==> src/rtl/id_ex_stage_pkg.sv <==
// Shared types and constants for the ID/EX pipeline register stage.
// Defines the control word layout, ALU op encodings and the per-cycle action priority.
package id_ex_stage_pkg;

    localparam int unsigned DataWDef = 32;
    localparam int unsigned RegAwDef = 5;
    localparam int unsigned CntWDef  = 16;
    localparam int unsigned CtrlW    = 9;

    // Control word bit positions, MSB first
    localparam int unsigned CtrlRegWrite = 8;
    localparam int unsigned CtrlMemRead  = 7;
    localparam int unsigned CtrlMemWrite = 6;
    localparam int unsigned CtrlMemToReg = 5;
    localparam int unsigned CtrlRegDst   = 4;
    localparam int unsigned CtrlAluSrc   = 3;
    localparam int unsigned CtrlAluOpHi  = 2;
    localparam int unsigned CtrlAluOpLo  = 0;

    typedef enum logic [2:0] {
        AluAdd = 3'd0,
        AluSub = 3'd1,
        AluAnd = 3'd2,
        AluOr  = 3'd3,
        AluXor = 3'd4,
        AluSlt = 3'd5,
        AluLui = 3'd6,
        AluNor = 3'd7
    } alu_op_e;

    typedef struct packed {
        logic    reg_write;
        logic    mem_read;
        logic    mem_write;
        logic    mem_to_reg;
        logic    reg_dst;
        logic    alu_src;
        alu_op_e alu_op;
    } ctrl_t;

    typedef enum logic [1:0] {
        ActCapture,
        ActHold,
        ActBubble,
        ActFlush
    } action_e;

    // Exactly one action per cycle; reset is applied on top of this in the register process.
    function automatic action_e select_action(logic flush, logic ext_stall, logic hazard);
        if (flush) begin
            return ActFlush;
        end else if (ext_stall) begin
            return ActHold;
        end else if (hazard) begin
            return ActBubble;
        end
        return ActCapture;
    endfunction

endpackage

==> src/rtl/id_ex_stage_if.sv <==
// Bundle of decode-side inputs, write-back port and EX-side outputs of the ID/EX stage.
interface id_ex_stage_if
    import id_ex_stage_pkg::*;
#(
    parameter int unsigned DATA_W = DataWDef,
    parameter int unsigned REG_AW = RegAwDef,
    parameter int unsigned CNT_W  = CntWDef
) ();

    logic              id_valid;
    logic [REG_AW-1:0] id_rs;
    logic [REG_AW-1:0] id_rt;
    logic [REG_AW-1:0] id_rd;
    logic [DATA_W-1:0] bus_a;
    logic [DATA_W-1:0] bus_b;
    logic [15:0]       id_imm;
    logic              id_sign_ext;
    logic [CtrlW-1:0]  id_ctrl;

    logic              wb_reg_write;
    logic [REG_AW-1:0] wb_rw;
    logic [DATA_W-1:0] wb_data;

    logic              flush;
    logic              ext_stall;

    logic              ex_valid;
    logic [DATA_W-1:0] ex_a;
    logic [DATA_W-1:0] ex_b;
    logic [DATA_W-1:0] ex_imm;
    logic [REG_AW-1:0] ex_rs;
    logic [REG_AW-1:0] ex_rt;
    logic [REG_AW-1:0] ex_dest;
    logic [CtrlW-1:0]  ex_ctrl;
    logic              stall_if;
    logic [CNT_W-1:0]  bubble_count;

    modport master (
        output id_valid, id_rs, id_rt, id_rd, bus_a, bus_b, id_imm, id_sign_ext, id_ctrl,
        output wb_reg_write, wb_rw, wb_data, flush, ext_stall,
        input  ex_valid, ex_a, ex_b, ex_imm, ex_rs, ex_rt, ex_dest, ex_ctrl,
        input  stall_if, bubble_count
    );

    modport slave (
        input  id_valid, id_rs, id_rt, id_rd, bus_a, bus_b, id_imm, id_sign_ext, id_ctrl,
        input  wb_reg_write, wb_rw, wb_data, flush, ext_stall,
        output ex_valid, ex_a, ex_b, ex_imm, ex_rs, ex_rt, ex_dest, ex_ctrl,
        output stall_if, bubble_count
    );

endinterface

==> src/rtl/id_ex_stage_hazard_unit.sv <==
// Load-use hazard detection and IF/ID stall request; purely combinational.
module id_ex_stage_hazard_unit
    import id_ex_stage_pkg::*;
#(
    parameter int unsigned REG_AW = RegAwDef
) (
    input  logic              id_valid,
    input  logic [REG_AW-1:0] id_rs,
    input  logic [REG_AW-1:0] id_rt,
    input  logic              ex_valid,
    input  logic              ex_mem_read,
    input  logic [REG_AW-1:0] ex_rt,
    input  logic              flush,
    input  logic              ext_stall,
    output logic              hazard,
    output logic              stall_if
);

    logic src_match;

    assign src_match = (ex_rt == id_rs) || (ex_rt == id_rt);

    // A load into r0 never produces a value, so it cannot create a dependency.
    assign hazard = id_valid && ex_valid && ex_mem_read && (ex_rt != '0) && src_match;

    assign stall_if = !flush && (ext_stall || hazard);

endmodule

==> src/rtl/id_ex_stage.sv <==
// ID/EX pipeline register with load-use bubble insertion, WB bypass and a saturating
// bubble counter. All state lives here; hazard detection is in the hazard unit.
module id_ex_stage
    import id_ex_stage_pkg::*;
#(
    parameter int unsigned DATA_W = DataWDef,
    parameter int unsigned REG_AW = RegAwDef,
    parameter int unsigned CNT_W  = CntWDef
) (
    input logic          clk,
    input logic          reset,
    id_ex_stage_if.slave bus
);

    logic              ex_valid_q, ex_valid_d;
    logic [CtrlW-1:0]  ex_ctrl_q, ex_ctrl_d;
    logic [DATA_W-1:0] ex_a_q, ex_a_d;
    logic [DATA_W-1:0] ex_b_q, ex_b_d;
    logic [DATA_W-1:0] ex_imm_q, ex_imm_d;
    logic [REG_AW-1:0] ex_rs_q, ex_rs_d;
    logic [REG_AW-1:0] ex_rt_q, ex_rt_d;
    logic [REG_AW-1:0] ex_dest_q, ex_dest_d;
    logic [CNT_W-1:0]  bubble_count_q, bubble_count_d;

    logic              hazard;
    logic              stall_if;
    action_e           act;
    ctrl_t             id_ctrl;

    logic              rs_bypass;
    logic              rt_bypass;
    logic [DATA_W-1:0] cap_a;
    logic [DATA_W-1:0] cap_b;
    logic [DATA_W-1:0] cap_imm;
    logic [REG_AW-1:0] cap_dest;

    id_ex_stage_hazard_unit #(
        .REG_AW (REG_AW)
    ) hazard_unit (
        .id_valid    (bus.id_valid),
        .id_rs       (bus.id_rs),
        .id_rt       (bus.id_rt),
        .ex_valid    (ex_valid_q),
        .ex_mem_read (ex_ctrl_q[CtrlMemRead]),
        .ex_rt       (ex_rt_q),
        .flush       (bus.flush),
        .ext_stall   (bus.ext_stall),
        .hazard      (hazard),
        .stall_if    (stall_if)
    );

    assign act     = select_action(bus.flush, bus.ext_stall, hazard);
    assign id_ctrl = ctrl_t'(bus.id_ctrl);

    // The register bank is written this same cycle, so forward the WB value ourselves.
    assign rs_bypass = bus.wb_reg_write && (bus.wb_rw != '0) && (bus.wb_rw == bus.id_rs);
    assign rt_bypass = bus.wb_reg_write && (bus.wb_rw != '0) && (bus.wb_rw == bus.id_rt);

    assign cap_a    = rs_bypass ? bus.wb_data : bus.bus_a;
    assign cap_b    = rt_bypass ? bus.wb_data : bus.bus_b;
    assign cap_imm  = {{(DATA_W-16){bus.id_sign_ext & bus.id_imm[15]}}, bus.id_imm};
    assign cap_dest = id_ctrl.reg_dst ? bus.id_rd : bus.id_rt;

    always_comb begin
        ex_valid_d     = ex_valid_q;
        ex_ctrl_d      = ex_ctrl_q;
        ex_a_d         = ex_a_q;
        ex_b_d         = ex_b_q;
        ex_imm_d       = ex_imm_q;
        ex_rs_d        = ex_rs_q;
        ex_rt_d        = ex_rt_q;
        ex_dest_d      = ex_dest_q;
        bubble_count_d = bubble_count_q;

        unique case (act)
            ActFlush: begin
                ex_valid_d = 1'b0;
                ex_ctrl_d  = '0;
            end
            ActHold: begin
            end
            ActBubble: begin
                ex_valid_d = 1'b0;
                ex_ctrl_d  = '0;
                if (bubble_count_q != {CNT_W{1'b1}}) begin
                    bubble_count_d = bubble_count_q + CNT_W'(1);
                end
            end
            ActCapture: begin
                ex_valid_d = bus.id_valid;
                // Invalid slots carry no control so they can never write state downstream.
                ex_ctrl_d  = bus.id_valid ? bus.id_ctrl : '0;
                ex_a_d     = cap_a;
                ex_b_d     = cap_b;
                ex_imm_d   = cap_imm;
                ex_rs_d    = bus.id_rs;
                ex_rt_d    = bus.id_rt;
                ex_dest_d  = cap_dest;
            end
            default: begin
            end
        endcase
    end

    always_ff @(posedge clk) begin
        if (reset) begin
            ex_valid_q     <= 1'b0;
            ex_ctrl_q      <= '0;
            ex_a_q         <= '0;
            ex_b_q         <= '0;
            ex_imm_q       <= '0;
            ex_rs_q        <= '0;
            ex_rt_q        <= '0;
            ex_dest_q      <= '0;
            bubble_count_q <= '0;
        end else begin
            ex_valid_q     <= ex_valid_d;
            ex_ctrl_q      <= ex_ctrl_d;
            ex_a_q         <= ex_a_d;
            ex_b_q         <= ex_b_d;
            ex_imm_q       <= ex_imm_d;
            ex_rs_q        <= ex_rs_d;
            ex_rt_q        <= ex_rt_d;
            ex_dest_q      <= ex_dest_d;
            bubble_count_q <= bubble_count_d;
        end
    end

    assign bus.ex_valid     = ex_valid_q;
    assign bus.ex_ctrl      = ex_ctrl_q;
    assign bus.ex_a         = ex_a_q;
    assign bus.ex_b         = ex_b_q;
    assign bus.ex_imm       = ex_imm_q;
    assign bus.ex_rs        = ex_rs_q;
    assign bus.ex_rt        = ex_rt_q;
    assign bus.ex_dest      = ex_dest_q;
    assign bus.stall_if     = stall_if;
    assign bus.bubble_count = bubble_count_q;

endmodule

==> src/flat_wrapper.sv <==
// flat-port wrapper written by rule: the top's interface ports become plain ports
module id_ex_stage_flat import id_ex_stage_pkg::*;
#(
    parameter int unsigned DATA_W = DataWDef,
    parameter int unsigned REG_AW = RegAwDef,
    parameter int unsigned CNT_W  = CntWDef
)
  (clk, reset, bus_id_valid, bus_id_rs, bus_id_rt, bus_id_rd, bus_bus_a, bus_bus_b, bus_id_imm, bus_id_sign_ext, bus_id_ctrl, bus_wb_reg_write, bus_wb_rw, bus_wb_data, bus_flush, bus_ext_stall, bus_ex_valid, bus_ex_a, bus_ex_b, bus_ex_imm, bus_ex_rs, bus_ex_rt, bus_ex_dest, bus_ex_ctrl, bus_stall_if, bus_bubble_count);
  id_ex_stage_if #(.DATA_W(DATA_W), .REG_AW(REG_AW), .CNT_W(CNT_W)) bus_i ();
  input logic clk;
  input logic reset;
  input wire logic [$bits(bus_i.id_valid)-1:0] bus_id_valid;
  input wire logic [$bits(bus_i.id_rs)-1:0] bus_id_rs;
  input wire logic [$bits(bus_i.id_rt)-1:0] bus_id_rt;
  input wire logic [$bits(bus_i.id_rd)-1:0] bus_id_rd;
  input wire logic [$bits(bus_i.bus_a)-1:0] bus_bus_a;
  input wire logic [$bits(bus_i.bus_b)-1:0] bus_bus_b;
  input wire logic [$bits(bus_i.id_imm)-1:0] bus_id_imm;
  input wire logic [$bits(bus_i.id_sign_ext)-1:0] bus_id_sign_ext;
  input wire logic [$bits(bus_i.id_ctrl)-1:0] bus_id_ctrl;
  input wire logic [$bits(bus_i.wb_reg_write)-1:0] bus_wb_reg_write;
  input wire logic [$bits(bus_i.wb_rw)-1:0] bus_wb_rw;
  input wire logic [$bits(bus_i.wb_data)-1:0] bus_wb_data;
  input wire logic [$bits(bus_i.flush)-1:0] bus_flush;
  input wire logic [$bits(bus_i.ext_stall)-1:0] bus_ext_stall;
  output wire logic [$bits(bus_i.ex_valid)-1:0] bus_ex_valid;
  output wire logic [$bits(bus_i.ex_a)-1:0] bus_ex_a;
  output wire logic [$bits(bus_i.ex_b)-1:0] bus_ex_b;
  output wire logic [$bits(bus_i.ex_imm)-1:0] bus_ex_imm;
  output wire logic [$bits(bus_i.ex_rs)-1:0] bus_ex_rs;
  output wire logic [$bits(bus_i.ex_rt)-1:0] bus_ex_rt;
  output wire logic [$bits(bus_i.ex_dest)-1:0] bus_ex_dest;
  output wire logic [$bits(bus_i.ex_ctrl)-1:0] bus_ex_ctrl;
  output wire logic [$bits(bus_i.stall_if)-1:0] bus_stall_if;
  output wire logic [$bits(bus_i.bubble_count)-1:0] bus_bubble_count;
  assign bus_i.id_valid = bus_id_valid;
  assign bus_i.id_rs = bus_id_rs;
  assign bus_i.id_rt = bus_id_rt;
  assign bus_i.id_rd = bus_id_rd;
  assign bus_i.bus_a = bus_bus_a;
  assign bus_i.bus_b = bus_bus_b;
  assign bus_i.id_imm = bus_id_imm;
  assign bus_i.id_sign_ext = bus_id_sign_ext;
  assign bus_i.id_ctrl = bus_id_ctrl;
  assign bus_i.wb_reg_write = bus_wb_reg_write;
  assign bus_i.wb_rw = bus_wb_rw;
  assign bus_i.wb_data = bus_wb_data;
  assign bus_i.flush = bus_flush;
  assign bus_i.ext_stall = bus_ext_stall;
  assign bus_ex_valid = bus_i.ex_valid;
  assign bus_ex_a = bus_i.ex_a;
  assign bus_ex_b = bus_i.ex_b;
  assign bus_ex_imm = bus_i.ex_imm;
  assign bus_ex_rs = bus_i.ex_rs;
  assign bus_ex_rt = bus_i.ex_rt;
  assign bus_ex_dest = bus_i.ex_dest;
  assign bus_ex_ctrl = bus_i.ex_ctrl;
  assign bus_stall_if = bus_i.stall_if;
  assign bus_bubble_count = bus_i.bubble_count;
  id_ex_stage #(.DATA_W(DATA_W), .REG_AW(REG_AW), .CNT_W(CNT_W)) u_core (.clk(clk), .reset(reset), .bus(bus_i));
endmodule
==> config.mk <==
export PLATFORM = ihp-sg13g2
export DESIGN_NAME = id_ex_stage_flat
export DESIGN_NICKNAME = d
export VERILOG_FILES = /design/src/rtl/id_ex_stage_pkg.sv /design/src/rtl/id_ex_stage_if.sv /design/src/rtl/id_ex_stage_hazard_unit.sv /design/src/rtl/id_ex_stage.sv /design/src/flat_wrapper.sv
export SDC_FILE = /design/constraint.sdc
export NUM_CORES = 1
export LEC_CHECK = 0
export BUFFER_PORTS_ARGS = -buffer_cell sg13g2_buf_2
export CORE_ASPECT_RATIO = 0.6
export CORE_MARGIN = 22
export CORE_UTILIZATION = 54
export CTS_CLUSTER_SIZE = 7
export DETAILED_ROUTE_END_ITERATION = 6
export GPL_ROUTABILITY_DRIVEN = 0
export PLACE_DENSITY = 0.88
export SLEW_MARGIN = 20
export SYNTH_ARGS = -nofsm -noshare
export SYNTH_HDL_FRONTEND = slang
export SYNTH_SLANG_ARGS = --single-unit
export TNS_END_PERCENT = 1
==> constraint.sdc <==
create_clock -name clk -period 3 [get_ports clk]
set_clock_uncertainty 0.1 [all_clocks]
set_input_delay 0.6 -clock clk [delete_from_list [all_inputs] [get_ports clk]]
set_output_delay 0.6 -clock clk [all_outputs]
set_load 0.005 [all_outputs]
# Word level (Yosys, flattened, before mapping)

Cells that the tools add are included.

Logic and storage cells: 48
Output and inout port bits: 138
Bits in registers: 122
Input port bits: 148

Multiplexer cells: 13
Equality and inequality tests: 7
Add/subtract/negate cells: 1
Reductions and logical operators: 17
Bitwise gates (word level): 1

Operators with widths:

| operator                                      | count |
|---|---|
| 2-to-1 mux 32 bit                             | 2 |
| == test 5 bit                                 | 4 |
| case mux 9 bit (2 select lines)               | 1 |
| adder 16 x 1 -> 16 bit, second input constant | 1 |
| inequality test 16 bit, second input constant | 1 |
| nonzero test 5 bit                            | 2 |
| 2-to-1 mux 9 bit                              | 1 |
| logical AND 1 bit                             | 8 |
| 2-to-1 mux 2 bit                              | 4 |
| 2-to-1 mux 5 bit                              | 1 |
| == test 2 bit, second input constant          | 2 |
| 2-to-1 mux 1 bit                              | 3 |
| zero test 2 bit                               | 1 |
| logical OR 1 bit                              | 2 |
| case mux 1 bit (2 select lines)               | 1 |
| AND reduction 2 bit                           | 1 |
| nonzero test 2 bit                            | 1 |
| OR reduction 2 bit                            | 1 |
| AND 1 bit                                     | 1 |
| zero test 1 bit                               | 1 |

# Longest topological paths before layout

Word-level depth: 11
Mapped depth: 10
Gate-level depth less buffers: 6

# By module

From an unflattened synthesis, not the netlist that was laid out.

Cells, all modules: 693
Area total of the unflattened synthesis: 11100.1 um^2

By module, submodules not included:

| module                  | instances | sequential area each (um^2) | cells each | area each (um^2) |
|---|---|---|---|---|
| id_ex_stage             | 1         | 5976.6                      | 670        | 10826.2 |
| id_ex_stage_hazard_unit | 1         | 0.0                         | 23         | 273.9 |

# Least setup slack after synthesis

No wires, ideal clock.

Path kind: input to output
From: in bus_id_rs[0]
To: out bus_stall_if
Required time: 2.300 ns
Stages: 6
Buffers on the path: 1
Data arrival time: 1.172 ns
Path slack: 1.128 ns
Path through: xor2_1 nor3_1 a22oi_1 buf_2 o21ai_1 nor2b_1

Cells in the longest elaborated chain, start to end: 5

Ends and longest elaborated chain:

| item              | line                          | RTL |
|---|---|---|
| from (decl)       | flat_wrapper.sv:13            | `input wire logic [$bits(bus_i.id_rs)-1:0] bus_id_rs;` |
| == test 5 bit     | id_ex_stage_hazard_unit.sv:21 | `assign src_match = (ex_rt == id_rs) \|\| (ex_rt == id_rt);` |
| logical OR 1 bit  | id_ex_stage_hazard_unit.sv:21 |  |
| logical AND 1 bit | id_ex_stage_hazard_unit.sv:24 | `assign hazard = id_valid && ex_valid && ex_mem_read && (ex_rt != '0) && src_match;` |
| logical OR 1 bit  | id_ex_stage_hazard_unit.sv:26 | `assign stall_if = !flush && (ext_stall \|\| hazard);` |
| logical AND 1 bit | id_ex_stage_hazard_unit.sv:26 |  |
| to (decl)         | flat_wrapper.sv:34            | `output wire logic [$bits(bus_i.stall_if)-1:0] bus_stall_if;` |

Every way passes these cells.

# Worst setup path after layout

Ends and elaborated chain as after synthesis.

==> results.cfg <==
[sta]
final_period_minus_worst_setup_slack_ps = 2150
post-route-period-util = 0.716
worstMarginPinSlew_ps = 501
max_freq_mhz = 465
setup-tns-final_ps = 0
pins_over_their_fanout_limit = 1
setup_ws_ps = 851
hold_viol_final = 0
slew_headroom = 0.800
final-max-slew-violation-count = 0
grt_setup_unrepaired = false
finalSetupViolations = 0

[cells_and_area]
layoutNonFillerInstCount = 1124
nFillCells = 803
num_antenna_cells = 0
finish.net_count = 1268
drive_gt1_frac = 0.303
syn_to_final_growth_pct = 43.3

[global_route]
grt_first_pass_wirelength_um = 48300
grt_use_total = 0.117
antenna_violations_before_repair = 0
first_global_vias = 6479
grt_start_max_net_pins = 17
gr_overflow_total = 0

[worst_setup_path]
max_stage_delay_ps = 200
crit_arrival_ps = 1450
worstReg2RegStart = u_core.bus.ex_rt[0]$_SDFFE_PP0P_
worstPathRequired_ps = 2300
path_depth_of_the_worst_reg2reg_path = 9
startpoint_class_of_the_critical_path = primary input
cp_max_stage_cell = a22oi_1
critPathLaunch = bus_id_rs[0]
path_class = primary input to primary output
cp_max_fo = 6
timing.critical_path.to_type = primary output
crit_path_frequent_cell = buf_2
path_cells = buf_2 -> xor2_1 -> nor3_1 -> a22oi_1 -> o21ai_1 -> nor2b_1 -> buf_2

[cts]
cts-root-buf = buf_8
cts_buf_count = 49
clock_tree.htree_level_count = 5
post-cts-setup-buffers = 0
cts-resized-gates = 0
clock_latency_reported_for_the_late_side_of_the_worst_skew_pair_ps = 360
clock-sinks = 122
tritoncts = done
ctsLongestPathBuffers = 3
ctsHoldBuffers = 0
clk_pin_slew_worst_setup_hold_paths_ps = 20

[detailed_routing]
dr_total_vias = 6086
wire_per_inst_um = 29.6
postRouteAntennaNets = 0
vias_per_cell = 5.41
detail_route.wirelength_um = 33300
dr.pass1.iters = 4
drt_drc_violations_left = 0
dr.first_iter.drc_count = 370

[floorplanning]
die_w_um = 234
chipHeight_um = 158
core_area_mm2 = 0.0208
design.portCount = 286
die-area_mm2 = 0.0370
floorplan.initialDensity = 0.563
floorplan.rows = 29
taps = 0

[yosys]
netlist_area_mm2 = 0.0117
post_synth_and_or_nand_nor_area_fraction = 0.236
count_of_unique_library_cells_instantiated_by_yosys = 29
synth_area_leader_cell = dfrbpq_1
yosysWarnings = 1
synth_top_cell_area_share = 0.511
synthXorXnorAreaFrac = 0.0285
yosys-top-cells-area = dfrbpq_1 51%, mux2_1 16%, nor2b_1 5.9%
largest_family_of_logic_cells_by_synthesized_area = simple AND/OR/NAND/NOR gates
netlist_instances = 654
mux_contribution_to_synthesized_area = 0.157
synthesized_area_per_cell_um2 = 17.9
synth.yosys.seq_area_share = 0.511
ffs_latches_synth = 122
ys.flop_type = dfrbpq_1
complex_gate_fraction_of_the_synthesized_area = 0.0237

[min_path]
hold_path_startpoint = u_core.bus.ex_b[18]$_SDFFE_PP0P_
hold_path_class = flip-flop to flip-flop
timing.hold.worst_path_depth = 2

[place]
place.detailed.instances = 1069
post-dp-hpwl_um = 25600
port_buffers = 285
placement.setup.worst_slack_ps = 532

[pwr]
leakagePower_nw = 393
power_density_mw_per_mm2 = 295
vdd.ir_drop.worst_uv = 21000

[status]
violations = max-fanout violations
outcome = finished with violations

[job]
max_cap_violations = 0
cell usage after synthesis, drive strengths merged, types with 2 or more instances:
cell type,n
a21o,11
a21oi,7
and2,39
and3,2
and4,2
buf,61
dfrbpq,122
inv,8
mux2,101
nand2,6
nand3,3
nand4,9
nor2,80
nor2b,76
nor3,77
nor4,5
o21ai,7
or2,3
or3,5
or4,3
xnor2,9
xor2,14
kinds of logic (layout without fill, tap and decap cells):
group	count (synthesis)	after routing
buf+inv	69	418
flops	122	122
other cells	1	122
compound gates	26	26
simple gates	312	312
xor+xnor	23	23
mux	101	101
final timing paths:
path                                           end  slack [ps]
setup / recovery                      bus_stall_if         850
hold / removal    u_core.bus.ex_b[18]$_SDFFE_PP0P_         200
setup reg to reg  u_core.bus.ex_b[20]$_SDFFE_PP0P_         940
hold reg to reg   u_core.bus.ex_b[18]$_SDFFE_PP0P_         200
state kept, by name, indices dropped and copies added, names as in the netlist:
| signal | count |
|---|---|
| u_core.bus.ex_b | 32 |
| u_core.bus.ex_rs | 5 |
| u_core.bus.ex_rt | 5 |
| u_core.bus.bubble_count | 16 |
| u_core.bus.ex_a | 32 |
| u_core.bus.ex_valid | 1 |
| u_core.bus.ex_ctrl | 9 |
| u_core.bus.ex_dest | 5 |
| u_core.bus.ex_imm | 17 |
cells in the final DEF (no fill, tap or decap), types with 11 or more instances in the layout:
cell,n
buf_2,290
dfrbpq_1,122
tiehi,122
mux2_1,101
nor2_1,80
nor3_1,76
nor2b_1,76
buf_1,64
and2_1,39
buf_8,34
buf_16,16
xor2_1,14
inv_1,14
a21o_1,11
layout make-up:
class	instances	area [µm²]	area share
flip-flops and latches	122	5980	0.356
multi-input cells	462	5210	0.311
repair buffers	355	3120	0.186
clock buffers	49	1500	0.0897
tie cells	122	885	0.0528
inverters	8	43.5	0.00260
clock inverters	6	32.7	0.00195
critical path: cells and delay by family:
family,cells,cell delay [ps]
xor gates and xnor gates,1,100
and+or+nand+nor,2,240
AOI/OAI and AO/OA,2,330
buffers and inverters,2,170
metal layers:
layer / GRT usage / part of all wire / vias up / routed length [µm]
Metal4: 0.00148 / 0.026 / 0 / 851
Metal5: 0 / 0 / - / 0
Metal1: - / - / 3111 / -
Metal3: 0.187 / 0.45 / 153 / 14900
Metal2: 0.294 / 0.53 / 2822 / 17500
where the power goes:
| part | switching [W] | internal (W) |
|---|---|---|
| Combinational | 0.000187 | 0.000203 |
| Sequential | 0.0000299 | 0.00230 |
| Clock | 0.000638 | 0.00158 |
| Total | 0.000855 | 0.00408 |
metrics by stage:
stage | hold WS [ps] | total power [W] | utilization | cell area (µm²)
floorplan | 190 | 0.00252 | - | 12600
global placement | 192 | 0.00271 | 0.733 | 15200
detailed placement | 198 | 0.00272 | 0.733 | 15200
CTS | 205 | 0.00494 | 0.807 | 16800
global route | 218 | 0.00507 | 0.807 | 16800
finish | 202 | 0.00494 | 0.807 | 16800
Note: power is estimated with default switching activity, not from simulation.
